==> config.mk <==
export PLATFORM = ihp-sg13g2
export DESIGN_NAME = delayed_branch_resolver_flat
export DESIGN_NICKNAME = d
export VERILOG_FILES = /design/src/rtl/delayed_branch_resolver_pkg.sv /design/src/rtl/delayed_branch_resolver_if.sv /design/src/rtl/delayed_branch_resolver_cond_eval.sv /design/src/rtl/delayed_branch_resolver.sv /design/src/flat_wrapper.sv
export SDC_FILE = /design/constraint.sdc
export NUM_CORES = 1
export LEC_CHECK = 0
export BUFFER_PORTS_ARGS = -buffer_cell sg13g2_buf_2
export CORE_MARGIN = 25
export CORE_UTILIZATION = 35
export CTS_CLUSTER_DIAMETER = 80
export DETAILED_ROUTE_END_ITERATION = 8
export MAX_ROUTING_LAYER = Metal4
export PLACE_DENSITY = 0.55
export REMOVE_ABC_BUFFERS = 1
export SLEW_MARGIN = 20
export SYNTH_ARGS = -nofsm -noshare
export SYNTH_HDL_FRONTEND = slang
export SYNTH_SLANG_ARGS = --single-unit
==> constraint.sdc <==
create_clock -name clk -period 1.66 [get_ports clk]
set_clock_uncertainty 0.15 [all_clocks]
set_input_delay 0.249 -clock clk [delete_from_list [all_inputs] [get_ports clk]]
set_output_delay 0.249 -clock clk [all_outputs]
set_load 0.005 [all_outputs]
==> src/rtl/delayed_branch_resolver_pkg.sv <==
// Shared CPU definitions: condition codes, instruction heads, resolver FSM states.
// Pure declarations, no logic and no latency.
// No flow control lives here.
package delayed_branch_resolver_pkg;

    // Condition codes carried alongside each delayed instruction.
    typedef enum logic [2:0] {
        COND_NV = 3'd0,
        COND_AL = 3'd1,
        COND_EQ = 3'd2,
        COND_NE = 3'd3,
        COND_LT = 3'd4,
        COND_LE = 3'd5,
        COND_GT = 3'd6,
        COND_GE = 3'd7
    } cond_t;

    // Instruction heads (IR[15:8]).
    localparam logic [7:0] HEAD_DEFAULT = 8'h20;
    localparam logic [7:0] HEAD_HALT    = 8'h27;

    // Resolver control states.
    typedef enum logic [1:0] {
        IDLE  = 2'd0,
        FIRE  = 2'd1,
        DRAIN = 2'd2
    } state_t;

    // One pipeline slot: the delayed instruction and its condition.
    typedef struct packed {
        logic [15:0] ir;
        cond_t       cond;
    } slot_t;

    localparam slot_t SLOT_EMPTY = '{ir: 16'h0000, cond: COND_NV};

endpackage

==> src/rtl/delayed_branch_resolver_if.sv <==
// Bundle between the fetch/branch generator and the delayed branch resolver.
// Wires only, no latency.
// Flow is paced by advance, which both sides share as the pipeline step.
interface delayed_branch_resolver_if;

    logic        advance;
    logic [15:0] p0_delayed_B_1in;
    logic [15:0] p1_delayed_B_1in;
    logic [2:0]  p0_delayed_cond_1in;
    logic [2:0]  p1_delayed_cond_1in;
    logic        N;
    logic        V;
    logic        Z;
    logic        p0_do_delayed_B;
    logic        p1_do_delayed_B;
    logic [15:0] delayed_IR_out;
    logic        flush;
    logic [15:0] taken_count;

    // Fetch side: supplies delayed instructions and flags, receives reinjection.
    modport master (
        output advance, p0_delayed_B_1in, p1_delayed_B_1in,
               p0_delayed_cond_1in, p1_delayed_cond_1in, N, V, Z,
        input  p0_do_delayed_B, p1_do_delayed_B, delayed_IR_out, flush, taken_count
    );

    // Resolver side.
    modport slave (
        input  advance, p0_delayed_B_1in, p1_delayed_B_1in,
               p0_delayed_cond_1in, p1_delayed_cond_1in, N, V, Z,
        output p0_do_delayed_B, p1_do_delayed_B, delayed_IR_out, flush, taken_count
    );

endinterface

==> src/rtl/delayed_branch_resolver_cond_eval.sv <==
// Evaluates one condition code against the N/V/Z flags.
// Purely combinational, zero latency.
// No flow control; result is consumed by the resolver when advance is high.
module cond_eval
    import delayed_branch_resolver_pkg::*;
(
    input  cond_t cond,
    input  logic  n,
    input  logic  v,
    input  logic  z,
    output logic  taken
);

    logic lt;

    assign lt = n ^ v;

    // Decode the condition into a single taken bit.
    always_comb begin
        taken = 1'b0;
        case (cond)
            COND_NV: taken = 1'b0;
            COND_AL: taken = 1'b1;
            COND_EQ: taken = z;
            COND_NE: taken = !z;
            COND_LT: taken = lt;
            COND_LE: taken = z | lt;
            COND_GT: taken = !z & !lt;
            COND_GE: taken = !lt;
            default: taken = 1'b0;
        endcase
    end

endmodule

==> src/rtl/delayed_branch_resolver.sv <==
// Resolves delayed branches in two lanes after a two-stage delay and reinjects the winner.
// Latency: input sampled into S2, shifted to S3, resolved on the following advancing edge.
// Backpressure: advance=0 freezes every stage, the FSM and the pending strobe.
module delayed_branch_resolver
    import delayed_branch_resolver_pkg::*;
(
    input  logic clk,
    input  logic rst,
    delayed_branch_resolver_if.slave bus
);

    slot_t       p0_s2, p0_s3, p1_s2, p1_s3;
    slot_t       p0_s2_nxt, p0_s3_nxt, p1_s2_nxt, p1_s3_nxt;
    slot_t       p0_in, p1_in;
    state_t      state, state_nxt;
    logic        p0_take, p1_take;
    logic        p0_do, p1_do, flush_q;
    logic        p0_do_nxt, p1_do_nxt, flush_nxt;
    logic [15:0] ir_q, ir_nxt;
    logic [15:0] taken_cnt, taken_cnt_nxt;

    cond_eval u_p0_eval (
        .cond  (p0_s3.cond),
        .n     (bus.N),
        .v     (bus.V),
        .z     (bus.Z),
        .taken (p0_take)
    );

    cond_eval u_p1_eval (
        .cond  (p1_s3.cond),
        .n     (bus.N),
        .v     (bus.V),
        .z     (bus.Z),
        .taken (p1_take)
    );

    // Next-state, pipeline shift and registered-output logic; p0 is older so it wins.
    always_comb begin
        state_nxt     = state;
        p0_s2_nxt     = p0_s2;
        p0_s3_nxt     = p0_s3;
        p1_s2_nxt     = p1_s2;
        p1_s3_nxt     = p1_s3;
        p0_do_nxt     = p0_do;
        p1_do_nxt     = p1_do;
        flush_nxt     = flush_q;
        ir_nxt        = ir_q;
        taken_cnt_nxt = taken_cnt;
        p0_in         = SLOT_EMPTY;
        p1_in         = SLOT_EMPTY;

        // Anything fetched while a redirect is in flight is wrong-path: capture as empty.
        if (state == IDLE) begin
            p0_in = '{ir: bus.p0_delayed_B_1in, cond: cond_t'(bus.p0_delayed_cond_1in)};
            p1_in = '{ir: bus.p1_delayed_B_1in, cond: cond_t'(bus.p1_delayed_cond_1in)};
        end

        if (bus.advance) begin
            p0_s2_nxt = p0_in;
            p0_s3_nxt = p0_s2;
            p1_s2_nxt = p1_in;
            p1_s3_nxt = p1_s2;

            case (state)
                IDLE: begin
                    if (p0_take || p1_take) begin
                        state_nxt = FIRE;
                        p0_do_nxt = p0_take;
                        p1_do_nxt = !p0_take;
                        flush_nxt = 1'b1;
                        ir_nxt    = p0_take ? p0_s3.ir : p1_s3.ir;
                        // Everything younger than the taken branch is killed.
                        p0_s2_nxt = SLOT_EMPTY;
                        p0_s3_nxt = SLOT_EMPTY;
                        p1_s2_nxt = SLOT_EMPTY;
                        p1_s3_nxt = SLOT_EMPTY;
                        if (taken_cnt != 16'hFFFF)
                            taken_cnt_nxt = taken_cnt + 16'd1;
                    end
                end
                FIRE: begin
                    // Strobe consumed by the generator on this advancing edge.
                    state_nxt = DRAIN;
                    p0_do_nxt = 1'b0;
                    p1_do_nxt = 1'b0;
                    flush_nxt = 1'b0;
                    ir_nxt    = 16'h0000;
                end
                DRAIN: begin
                    state_nxt = IDLE;
                end
                default: begin
                    state_nxt = IDLE;
                end
            endcase
        end
    end

    // State, pipeline and output registers with asynchronous clear.
    always_ff @(posedge clk or negedge rst) begin
        if (!rst) begin
            state     <= IDLE;
            p0_s2     <= SLOT_EMPTY;
            p0_s3     <= SLOT_EMPTY;
            p1_s2     <= SLOT_EMPTY;
            p1_s3     <= SLOT_EMPTY;
            p0_do     <= 1'b0;
            p1_do     <= 1'b0;
            flush_q   <= 1'b0;
            ir_q      <= 16'h0000;
            taken_cnt <= 16'h0000;
        end else begin
            state     <= state_nxt;
            p0_s2     <= p0_s2_nxt;
            p0_s3     <= p0_s3_nxt;
            p1_s2     <= p1_s2_nxt;
            p1_s3     <= p1_s3_nxt;
            p0_do     <= p0_do_nxt;
            p1_do     <= p1_do_nxt;
            flush_q   <= flush_nxt;
            ir_q      <= ir_nxt;
            taken_cnt <= taken_cnt_nxt;
        end
    end

    assign bus.p0_do_delayed_B = p0_do;
    assign bus.p1_do_delayed_B = p1_do;
    assign bus.flush           = flush_q;
    assign bus.delayed_IR_out  = ir_q;
    assign bus.taken_count     = taken_cnt;

endmodule

==> src/flat_wrapper.sv <==
// flat-port wrapper written by rule: the top's interface ports become plain ports
module delayed_branch_resolver_flat import delayed_branch_resolver_pkg::*;
  (clk, rst, bus_advance, bus_p0_delayed_B_1in, bus_p1_delayed_B_1in, bus_p0_delayed_cond_1in, bus_p1_delayed_cond_1in, bus_N, bus_V, bus_Z, bus_p0_do_delayed_B, bus_p1_do_delayed_B, bus_delayed_IR_out, bus_flush, bus_taken_count);
  delayed_branch_resolver_if bus_i ();
  input  logic clk;
  input  logic rst;
  input wire logic [$bits(bus_i.advance)-1:0] bus_advance;
  input wire logic [$bits(bus_i.p0_delayed_B_1in)-1:0] bus_p0_delayed_B_1in;
  input wire logic [$bits(bus_i.p1_delayed_B_1in)-1:0] bus_p1_delayed_B_1in;
  input wire logic [$bits(bus_i.p0_delayed_cond_1in)-1:0] bus_p0_delayed_cond_1in;
  input wire logic [$bits(bus_i.p1_delayed_cond_1in)-1:0] bus_p1_delayed_cond_1in;
  input wire logic [$bits(bus_i.N)-1:0] bus_N;
  input wire logic [$bits(bus_i.V)-1:0] bus_V;
  input wire logic [$bits(bus_i.Z)-1:0] bus_Z;
  output wire logic [$bits(bus_i.p0_do_delayed_B)-1:0] bus_p0_do_delayed_B;
  output wire logic [$bits(bus_i.p1_do_delayed_B)-1:0] bus_p1_do_delayed_B;
  output wire logic [$bits(bus_i.delayed_IR_out)-1:0] bus_delayed_IR_out;
  output wire logic [$bits(bus_i.flush)-1:0] bus_flush;
  output wire logic [$bits(bus_i.taken_count)-1:0] bus_taken_count;
  assign bus_i.advance = bus_advance;
  assign bus_i.p0_delayed_B_1in = bus_p0_delayed_B_1in;
  assign bus_i.p1_delayed_B_1in = bus_p1_delayed_B_1in;
  assign bus_i.p0_delayed_cond_1in = bus_p0_delayed_cond_1in;
  assign bus_i.p1_delayed_cond_1in = bus_p1_delayed_cond_1in;
  assign bus_i.N = bus_N;
  assign bus_i.V = bus_V;
  assign bus_i.Z = bus_Z;
  assign bus_p0_do_delayed_B = bus_i.p0_do_delayed_B;
  assign bus_p1_do_delayed_B = bus_i.p1_do_delayed_B;
  assign bus_delayed_IR_out = bus_i.delayed_IR_out;
  assign bus_flush = bus_i.flush;
  assign bus_taken_count = bus_i.taken_count;
  delayed_branch_resolver u_core (.clk(clk), .rst(rst), .bus(bus_i));
endmodule
==> summary by stage, run 1 <==
Floorplanning
Once the floorplan was initialized, standard cells occupied 36.1% of the core. In this run the vertical extent of the chip is ~210 um. The core area is 25800 sq um. The die width is 213 um. 79 I/O pins were placed. The floorplan step defined a die boundary enclosing about 45000 sq um. The floorplan has 42 rows.

The count of inserted tapcells is 0.

Drt
The violation count after the first detailed-route iteration is 151. Once detail routing completed, the nets flagged for antenna violations numbered 0. In the detailed route, the total length drawn on Metal3 is 8510 um. The number of detailed-routing iterations run before antenna repair is 4. The average detailed-routed wire length per instance is 26.4 um.

The wire length the detailed router placed on Metal2 is 9380 um. The Metal4 layer wire length in the routed design is approximately 110 um. After detailed routing, the total wire length is between 15000 and 20000 um.

After detailed routing, the number of vias per cell comes to 5.59. The total number of vias is between 3000 and 4000. The number of remaining DRC errors is 0.

Synth
The top-area cell type share of the netlist area is 59.5%. Sorting the synthesized cells by area gives the leading types as sg13g2_dfrbpq_1 59%, sg13g2_a21o_1 13%, sg13g2_nor2b_1 7.8%. The total standard cell area after synthesis is 9310 sq um. The gate count after technology mapping is 456. Counting instances in the post-synthesis netlist gives the leading cell types as 113 x sg13g2_dfrbpq_1, 98 x sg13g2_a21o_1, 80 x sg13g2_nor2b_1. Averaged over all synthesized cells, the footprint is 20.4 sq um. After synthesis the netlist holds a flip-flop and latch count of between 100 and 150. The cell taking the most area after synthesis is sg13g2_dfrbpq_1. The library cell with the highest instance count after synthesis is sg13g2_dfrbpq_1. The total of warnings raised by yosys is 1. In the synthesized netlist the dominant register cell turns out to be sg13g2_dfrbpq_1.

In this run, distinct cell masters in the synthesized netlist total 27. The share of the Yosys chip area taken by registers is 59.5%.

Global route
The global-route wire length before repair is between 20000 and 30000 um. The initial antenna violation count was 0. The via count of the first global-routing pass is 4322. Entering global routing, the biggest net connects 17 pins. Global routing used 7.61% of the available tracks. The overall overflow remaining after global route is 0.

Place
Before CTS, the worst setup slack after placement is -0.0995 ns. Summing all placed instances gives a cell area of 10400 sq um. Detailed placement finished with a half-perimeter wire length of 13600 um. The number of input and output port buffers inserted is 78.

The final RePlAce weighted congestion is 0.657.

Power and ir drop
The power density over cell area is 972 nW/um^2. The static power due to leakage is 919 nW. The worst ir drop on vdd is 0.00983 V. The total power after layout is 0.0123 W.

Critical path
Along the worst path, the maximum fanout reaches 8. STA puts the critical path data required time at 1.76 ns. The arrival time at the worst endpoint is between 1.5 and 2 ns. The worst setup path is captured at a register. The setup path with the least slack is of type register to register. STA classifies the critical path startpoint as a register.

Clock network
The clock network latency to the later pin of the worst-skew pair is 0.37 ns. The number of clock buffers inserted by TritonCTS is 49. The total clock sinks is 113.

The CTS tree is built. The maximum count of clock buffers along a single path is 3. In this run the number of H-tree levels came out at 5. After clock tree synthesis, the clock-pin slew on the worst setup and hold paths is about 0.02 ns.

In this run the clock root is driven by a sg13g2_buf_8. Buffers added to address setup during post-CTS repair amount to 0.

Cells and area
The share of cells above drive strength 1 is 22.6%. The area of the multi-input gates is around 3300 sq um. Across the whole layout, storage elements account for 5540 sq um.

The layout has 1458 filler cells. Compared with the post-synthesis result, the final layout area differs by 36.3%. With fillers left out, the area of the finished cells amounts to approximately 13000 sq um. The diode insertion count for antenna repair is 0. The number of nets in the finished design is 712.

STA
The final setup slack of the worst path is approximately 0.15 ns. Setup violations remaining at the end of the flow were counted as 0. The period utilization is 91.2%. The total count of hold-check failures in the final report came to 0.

The count of pins over their slew limit is 0. The maximum clock rate is roughly 660 MHz. The number of max-fanout violations in the final report was 1. Setup repair after global routing left no endpoint under its margin.

For the pin with the worst max-slew slack, the measured transition is 0.241 ns. The post-route minimum period is around 1.5 ns. Measured against its own limit, the worst slew margin works out to 90.4%. After routing, the total negative slack on setup checks comes to 0 ns.

Job
The number of max-cap violations is 0.

Outcome
The final reports fail on max-fanout violations. The flow ran to the end, but the final reports show violations.

Min path
The worst min-delay path category is register to register.
-- placed cells by master, fill, tap and decap left out, types with 10 or more instances in the layout --
master                count
sg13g2_buf_1             48
sg13g2_dlygate4sd3_1     40
sg13g2_xnor2_1           10
sg13g2_nor2b_1           80
sg13g2_buf_16            17
sg13g2_a21oi_1           17
sg13g2_dfrbpq_1         113
sg13g2_a21o_1            98
sg13g2_buf_8             44
sg13g2_inv_1             37
sg13g2_mux2_1            19
sg13g2_buf_2             86
-- cells by family after synthesis --
| family | Yosys count | share of synthesized area, % |
|---|---|---|
| AO/OA/AOI/OAI | 125 | 16.3 |
| AND/OR/NAND/NOR | 133 | 13.2 |
| XOR/XNOR | 14 | 2.18 |
| flip-flops | 113 | 59.5 |
| multiplexers | 19 | 3.70 |
| buffers and inverters | 52 | 5.19 |
-- routing by layer --
layer | track usage [%] | share of wire [%]
Metal5 | - | 0
Metal2 | 12.8 | 52
Metal3 | 9.49 | 47
Metal4 | 0 | 0.59
-- worst paths after layout --
check | slack, ns | depth (start not counted) | from | to
min in group asynchronous | 0.34 | 2 | rst | u_core.p0_s3[3]
max in group asynchronous | 0.51 | 4 | rst | u_core.p1_s2[13]
worst min register to register | 0.14 | 1 | u_core.bus.taken_count[8] | u_core.bus.taken_count[8]
worst max register to register | 0.15 | 9 | u_core.p1_s3[2] | u_core.p0_s2[8]
worst min-delay path | 0.14 | 1 | u_core.bus.taken_count[8] | u_core.bus.taken_count[8]
worst max-delay path | 0.15 | 9 | u_core.p1_s3[2] | u_core.p0_s2[8]
-- worst max-delay path, cell delays in order, from the launching register on --
cell and delay [ns]:
sg13g2_dfrbpq_1 0.22, sg13g2_nor2b_1 0.14, sg13g2_a221oi_1 0.10, sg13g2_o21ai_1 0.14, sg13g2_nand3_1 0.11, sg13g2_buf_4 0.10, sg13g2_nor2_2 0.09, sg13g2_buf_4 0.16
sg13g2_buf_1 0.09, sg13g2_a21o_1 0.10
-- sequential cells by signal, indices dropped and copies added, names as in the netlist --
name	cells
u_core.p1_s2	19
u_core.p0_s3	19
u_core.bus.taken_count	16
u_core.state	2
u_core.p0_s2	19
u_core.p1_s3	19
u_core.bus.delayed_IR_out	16
u_core.bus.p1_do_delayed_B	1
u_core.bus.p0_do_delayed_B	1
u_core.bus.flush	1
-- metrics by stage --
stage               utilization [%]  hold WS, ns  std cells
finish                         49.3        0.135        681
global route                   49.3        0.154        681
CTS                            49.3        0.140        681
detailed placement             40.6        0.133        577
global placement               40.6        0.135        577
floorplan                         -        0.127        426
-- layout make-up --
cell class | instances | area share (%)
clock buffer | 49 | 11.9
timing repair buffer | 191 | 17.0
inverter | 22 | 0.944
multi-input combinational | 291 | 25.9
sequential | 113 | 43.6
clock inverter | 15 | 0.643
-- repair_timing --
action | in CTS | in global routing
endpoints found under the hold margin | 41 | 0
setup endpoints to repair | 0 | 5
gates resized for setup | 0 | 2
hold buffers | 40 | 0
-- power breakdown --
part           switching, W  internal (W)
Sequential         0.000340       0.00508
Clock               0.00111       0.00288
Combinational       0.00114       0.00178
Total               0.00259       0.00974
(Power assumes the default switching activity.)
==> run 2, diff against run 1 <==
CAP_MARGIN = 20   (was unset)
CORE_ASPECT_RATIO = 0.75   (was unset)
==> run 2 against run 1 <==
  * The flow still finishes with violations (max-fanout violations)
  * Sequential cell count is the same
  * Worst setup slack lost 0.041 ns
  * Via count is 0.95% higher
  * First-iteration DRC count is 11% higher
  * Utilization up 0.24 points
  * Register-to-register slack got worse by 0.04 ns
  * Cell count is 1.2% lower
  * Sequential share of layout area up 0.16 points
  * Largest power group unchanged
==> summary by stage, run 2 (same netlist as run 1, synthesis figures left out) <==
Power and ir drop
The share of total power consumed by net switching is 21.3%. Dividing total power by cell area gives a power density of 982 nW/um^2. The static power due to leakage is 907 nW. The register share of total power is 43.6%. The power dissipated by switching net loads is 0.00265 W. Combinational logic is responsible for 24.3% of the overall power. Across the VDD grid, the largest voltage drop is 0.0126 V. The internal portion of the total power is 0.00977 W.

The proportion of power drawn by the clock network is 32.1%.

Clock network
Clock-pin slew was measured on the worst setup and hold paths at 0.02 ns. The maximum level of the CTS H-tree is 5. At the later pin of the worst-skew pair, clock insertion delay measures 0.36 ns.

The number of clock buffers added by TritonCTS is 49. The cell at the root of the clock tree is sg13g2_buf_8. The total clock sinks is 113.

The clock passes through at most 3 buffers. The CTS tree is built.

STA
The number of max-fanout violations in the final report is 1. The period utilization is 93.7%. The final worst hold slack is 0.0191 ns. Setup repair after global routing left no endpoint under its margin. The count of pins over their slew limit is 0.

For the pin with the worst max-slew slack, the measured transition is between 0.2 and 0.25 ns. Measured against its own limit, the worst slew margin works out to 90.5%. The total count of hold-check failures in the final report is 0.

The worst path needs about 1.6 ns of the cycle, external delays included. The maximum clock rate is around 640 MHz. Adding up every negative setup slack in the final design gives 0 ns.

Setup violations remaining at the end of the flow were counted as 0.

Critical path
The arrival time at the worst endpoint is between 1.5 and 2 ns. Of all nets on the critical path, the largest fanout is 8. The nature of the critical path endpoint is a register. STA puts the critical path data required time at 1.75 ns.

The type of the setup path with the least slack is register to register. The type of element launching the critical path is a register.

Drt
The first routing iteration left 168 violations. The total number of vias is 3840. The via count normalized by instance count is 5.71. The number of nets with antenna violations after detailed routing is 0. The total wirelength of the detailed-routed design is around 19000 um. The first TritonRoute pass finished after 4 iterations. After detailed routing, the number of remaining DRC violations is 0. The average detailed-routed wire length per instance is approximately 27 um.

Min path
In this run the worst hold path is classified as input port to register.

Floorplanning
In this run the vertical extent of the chip is 191 um. The floorplan has 36 rows. The number of top-level design ports is 79. For this configuration, the core starts out at a cell density of 36.4%. The core area is 25500 sq um. The count of inserted tapcells is 0.

The die covers 45600 sq um. In this run the horizontal extent of the chip is about 240 um.

Outcome
The run finished, with violations left. The final reports fail on max-fanout violations.

Cells and area
The top cell types in the final layout, fill and taps aside, are 113 x sg13g2_dfrbpq_1, 98 x sg13g2_a21o_1, 84 x sg13g2_buf_2, 80 x sg13g2_nor2b_1, 48 x sg13g2_buf_8. The post-layout instance count excluding filler cells is 673. The share of cells above drive strength 1 is 23.2%. The number of nets in the finished design is 704. The layout has about 1500 filler cells. Relative to the synthesized area, the layout overhead comes to 35.8%. The utilization after layout is roughly 50%. Leaving out fill and tap cells, the most frequent cell in the layout is sg13g2_dfrbpq_1. 0 antenna diodes ended up in the layout.

Place
The number of placed instances, taps included, is 570. The number of input and output port buffers inserted is 78. The final RePlAce weighted congestion is 0.617. Detailed placement ended at an HPWL of 13800 um.

Global route
The initial antenna violation count is 0. Entering global routing, the biggest net connects 17 pins. The overall overflow remaining after global route is 0. The via count of the first global-routing pass is 4385. Across every metal layer, demand over resource in global routing totals ~7.7%. The first global-routing pass estimated 29400 um of wire.

Job
The number of max-cap violations is 0.
run 2: power by group through the flow:
stage / clock [W] / combinational [W] / sequential, W
3_3_place_gp: 0 / 0.00288 / 0.00544
6_report: 0.00399 / 0.00301 / 0.00542
4_1_cts: 0.00402 / 0.00302 / 0.00543
5_1_grt: 0.00419 / 0.00330 / 0.00551
2_1_floorplan: 0 / 0.00160 / 0.00534
3_5_place_dp: 0 / 0.00294 / 0.00546
run 2: worst max-delay path, cell delays in order, from the launching register on:
cell	delay, ns
sg13g2_dfrbpq_1	0.21
sg13g2_nor2b_1	0.09
sg13g2_a221oi_1	0.16
sg13g2_o21ai_1	0.14
sg13g2_nand3_1	0.07
sg13g2_buf_4	0.10
sg13g2_buf_1	0.11
sg13g2_buf_2	0.14
sg13g2_nand4_1	0.14
sg13g2_xnor2_1	0.12
run 2: worst paths after layout:
check	depth (start not counted)	to	slack (ns)	from
max	9	u_core.bus.taken_count[3]	0.10	u_core.p1_s3[2]
min in group asynchronous	2	u_core.p0_s3[1]	0.14	rst
max in group asynchronous	3	u_core.bus.taken_count[15]	0.90	rst
min reg2reg	1	u_core.bus.taken_count[5]	0.14	u_core.bus.taken_count[5]
min	3	u_core.p0_s2[11]	0.02	bus_advance
max reg2reg	9	u_core.bus.taken_count[3]	0.10	u_core.p1_s3[2]
run 2: timing repair:
item                                   in CTS  in global routing
gates resized for setup                     0                  1
hold buffers                               38                  0
setup buffers                               0                  1
setup endpoints to repair                   0                 49
endpoints found under the hold margin      38                  0
run 2: area by class of cell:
| class | instances | area, sq um | share of cell area [%] |
|---|---|---|---|
| clock inverters | 15 | 81.6 | 0.646 |
| clock buffers | 49 | 1500 | 11.9 |
| multi-input cells | 291 | 3290 | 26.0 |
| inverters | 22 | 120 | 0.947 |
| flip-flops and latches | 113 | 5540 | 43.8 |
| repair buffers | 183 | 2110 | 16.7 |
run 2: per-layer routing:
metal | track usage [%] | vias to the layer above | wire length (um)
Metal1 | - | 2065 | -
Metal2 | 12.7 | 1751 | 9570
Metal3 | 9.84 | 24 | 8870
Metal4 | 0 | 0 | 64
Metal5 | - | - | 0
run 2: per-stage QoR:
stage	area, sq um	setup WS (ns)	power, W
3_3_place_gp	10400	-0.0616	0.00832
5_1_grt	12600	0.00455	0.0130
2_1_floorplan	8940	-0.328	0.00694
6_report	12600	0.105	0.0124
3_5_place_dp	10400	-0.0911	0.00840
4_1_cts	12600	0.0369	0.0125
==> run 3, diff against run 2 <==
GPL_TIMING_DRIVEN = 0   (was unset)
==> run 3 against run 2 <==
  * The run still ends with max-fanout violations unresolved
  * Worst setup slack worse by 0.032 ns
  * Combinational power increased by 8.3%
  * Sequential power about the same
  * Power grew 2.0%
  * Critical endpoint is now u_core.bus.delayed_IR_out[7]
  * Utilization up 0.67 points
  * Sequential share of layout area shrank 0.55 points
  * Hold slack improved by 0.12 ns
  * Non-clock buffer count rose by 7
  * First-iteration DRC count decreased by 24%
  * Sequential cell count unchanged
  * Routed wire length increased by 6.9%
==> summary by stage, run 3 (same netlist as run 1, synthesis figures left out) <==
Global route
Entering global routing, the biggest net connects 17 pins. The initial antenna violation count came to 0. For this run the aggregate overflow at the end of global routing stands at 0. The via count of the first global-routing pass is 4304. The total routing usage reported by global routing is 8.09%.

The global-route wire length before repair is a little over 30000 um.

Critical path
The worst setup path is of the register to register kind. The worst setup path is launched from a register. In this run the critical register-to-register path is launched from u_core.p1_s3[2].

In this run the worst path has a maximum fanout of 8. For the worst flop-to-flop path, the logic depth is 9. The data required time at the worst endpoint is 1.75 ns. STA classifies the critical path endpoint as a register. The startpoint of the most critical setup path is u_core.p1_s3[2]. Following the worst setup path forward leads to its endpoint at u_core.bus.delayed_IR_out[7]. For the worst setup path, the data arrival time is 1.68 ns.

The endpoint identified for the worst register-to-register timing path is u_core.bus.delayed_IR_out[7]. The internal reg-to-reg setup slack is 0.07 ns.

STA
In the finished design, the share of the clock period the worst path needs comes to 95.6%. The count of pins over their slew limit is 0. The final setup violation count is 0. The total count of hold-check failures in the final report is 0. The worst slew slack as a fraction of its limit is 89.9%. Setup repair after global routing could not meet its margin everywhere. The number of max-fanout violations in the final report is 1.

After layout, the minimum clock period comes to 1.59 ns. For the pin with the worst max-slew slack, the measured transition is 0.254 ns. Static timing analysis puts the maximum clock frequency at 630 MHz.

Cells and area
The area of the multi-input gates is 3300 sq um. The share of cells above drive strength 1 is between 20 and 25%. The post-layout instance count excluding filler cells is 680. The top cell types in the final layout, fill and taps aside, are 111 x sg13g2_dfrbpq_1, 98 x sg13g2_a21o_1, 83 x sg13g2_buf_2, 79 x sg13g2_nor2b_1, 49 x sg13g2_buf_1. The area growth from synthesis to layout is 37.7%. The finished cells cover between 10000 and 15000 sq um.

The most common cell after layout, fill and taps aside is sg13g2_dfrbpq_1. The repair_antennas step left the layout with diodes totalling 0. The number of nets in the finished design is 711. After filler insertion, the fill cell instance count of the layout stands at around 1400. The sequential cells in the finished layout cover a total of around 5500 sq um. The utilization after layout is between 50% and 60%.

Power and ir drop
For this design the static power due to leakage is between 900 and 1000 nW. Of the total power, combinational logic draws roughly 26%. Summed over all nets, the switching power comes to 0.00277 W. The power density over cell area is 989 nW/um^2. The register share of total power is 42.8%. The worst ir drop on vdd is roughly 0.034 V. The clock network accounts for a little under a third of the total power.

The total power after layout is approximately 0.013 W. The share of total power consumed by net switching is 21.9%. The cell-internal power is 0.00990 W.

Drt
The Metal4 layer wire length in the routed design is 108 um. Wires add up to 19800 um. For this run, the detailed router's first-pass iteration total came to 4. The violation count after the first detailed-route iteration is approximately 130.

The average detailed-routed wire length per instance is 29.1 um. The Metal3 wirelength from detailed routing is 8980 um. The total number of vias is 3862.

In the routed design, unresolved DRC markers number 0. The detailed router put a total of 10700 um of wire on Metal2. Using the TritonRoute via totals, the vias-per-cell ratio works out to approximately 5.7. In this run the remaining antenna-violating nets after routing total 0.

Clock network
In this run the deepest clock path goes through 3 buffers. The maximum level of the CTS H-tree is 5. The clock-pin slew of the registers on the worst-case setup and hold paths is 0.02 ns. The total clock sinks is 113. TritonCTS built the clock tree.

Clock tree synthesis inserted a total of between 40 and 50 buffers. The clock network latency to the later pin of the worst-skew pair is 0.37 ns. In this run the clock root is driven by a sg13g2_buf_8.

Floorplanning
The initial utilization of the core area, before any placement, comes to 36.4%. The core area is 25500 sq um. The floorplan row count is 36.

The die is around 190 um tall. In this run the count of I/O pins placed on the die edge is 79. Across the placement rows, the number of tap cells is 0. The die area is 45600 sq um. The die is between 200 and 250 um wide.

Place
At the end of routability-driven placement, the weighted congestion stood at ~0.62. Summed over all nets, the half-perimeter wirelength after detailed placement is 14300 um. The number of placed instances, taps included, is ~570. The number of input and output port buffers inserted is 78.

The cell area after placement is 10100 sq um.

Min path
The start point of the worst hold path is u_core.bus.taken_count[8]. The path class of the tightest hold or removal check is register to register.

Outcome
The checks that failed: max-fanout violations. The flow ran to the end, but the final reports show violations.

Job
The tool flagged a number of max-cap violations equal to 0.
[run 3: cell types whose count changed in the layout (fill, tap and decap cells not counted), sizes merged]
cell / before / now
buf: 194 / 201
[run 3: how the worst min path moves through the flow]
stage               cells after the start                        end
floorplan                               1  u_core.bus.taken_count[3]
global placement                        1  u_core.bus.taken_count[3]
detailed placement                      1  u_core.bus.taken_count[5]
CTS                                     1  u_core.bus.taken_count[8]
global route                            1  u_core.bus.taken_count[8]
finish                                  1  u_core.bus.taken_count[8]
[run 3: per-layer routing]
layer	global-route usage [%]	share of wire, %	up-vias
Metal5	-	0	-
Metal4	0	0.55	0
Metal3	9.74	45	25
Metal2	14.0	54	1757
Metal1	-	-	2080
[run 3: metrics by stage]
step	worst slack [ns]	TNS (ns)	hold slack, ns
5_1_grt	-0.0534	-1.61	0.157
3_3_place_gp	-1.18	-155.09	0.130
4_1_cts	0.0136	0	0.145
6_report	0.0724	0	0.141
2_1_floorplan	-0.328	-25.14	0.127
3_5_place_dp	-0.592	-40.98	0.136
[run 3: layout make-up]
| type | count | area share, % |
|---|---|---|
| flip-flops and latches | 113 | 43.2 |
| multi-input cells | 291 | 25.7 |
| repair buffers | 190 | 17.7 |
| clock buffers | 49 | 11.7 |
| inverters | 22 | 0.934 |
| clock inverters | 15 | 0.637 |
[run 3: power groups by stage]
stage	clock [W]	combinational [W]	sequential (W)
CTS	0.00402	0.00290	0.00541
floorplan	0	0.00160	0.00534
global placement	0	0.00231	0.00552
detailed placement	0	0.00250	0.00544
finish	0.00399	0.00326	0.00542
global route	0.00418	0.00357	0.00549
[run 3: what timing repair did]
action	CTS	global route
pin swaps	4	29
setup buffers	10	7
hold endpoints to repair	38	0
endpoints found under the setup margin	92	77
hold buffers	38	0
gates resized for setup	39	29
[run 3: worst max-delay path, cell delays in order, from the launching register on]
cell	delay, ns
sg13g2_dfrbpq_2	0.21
sg13g2_nor2b_2	0.11
sg13g2_a221oi_1	0.08
sg13g2_o21ai_1	0.18
sg13g2_buf_1	0.11
sg13g2_and3_1	0.19
sg13g2_nor2_2	0.09
sg13g2_buf_8	0.10
sg13g2_buf_4	0.11
sg13g2_a21o_1	0.12
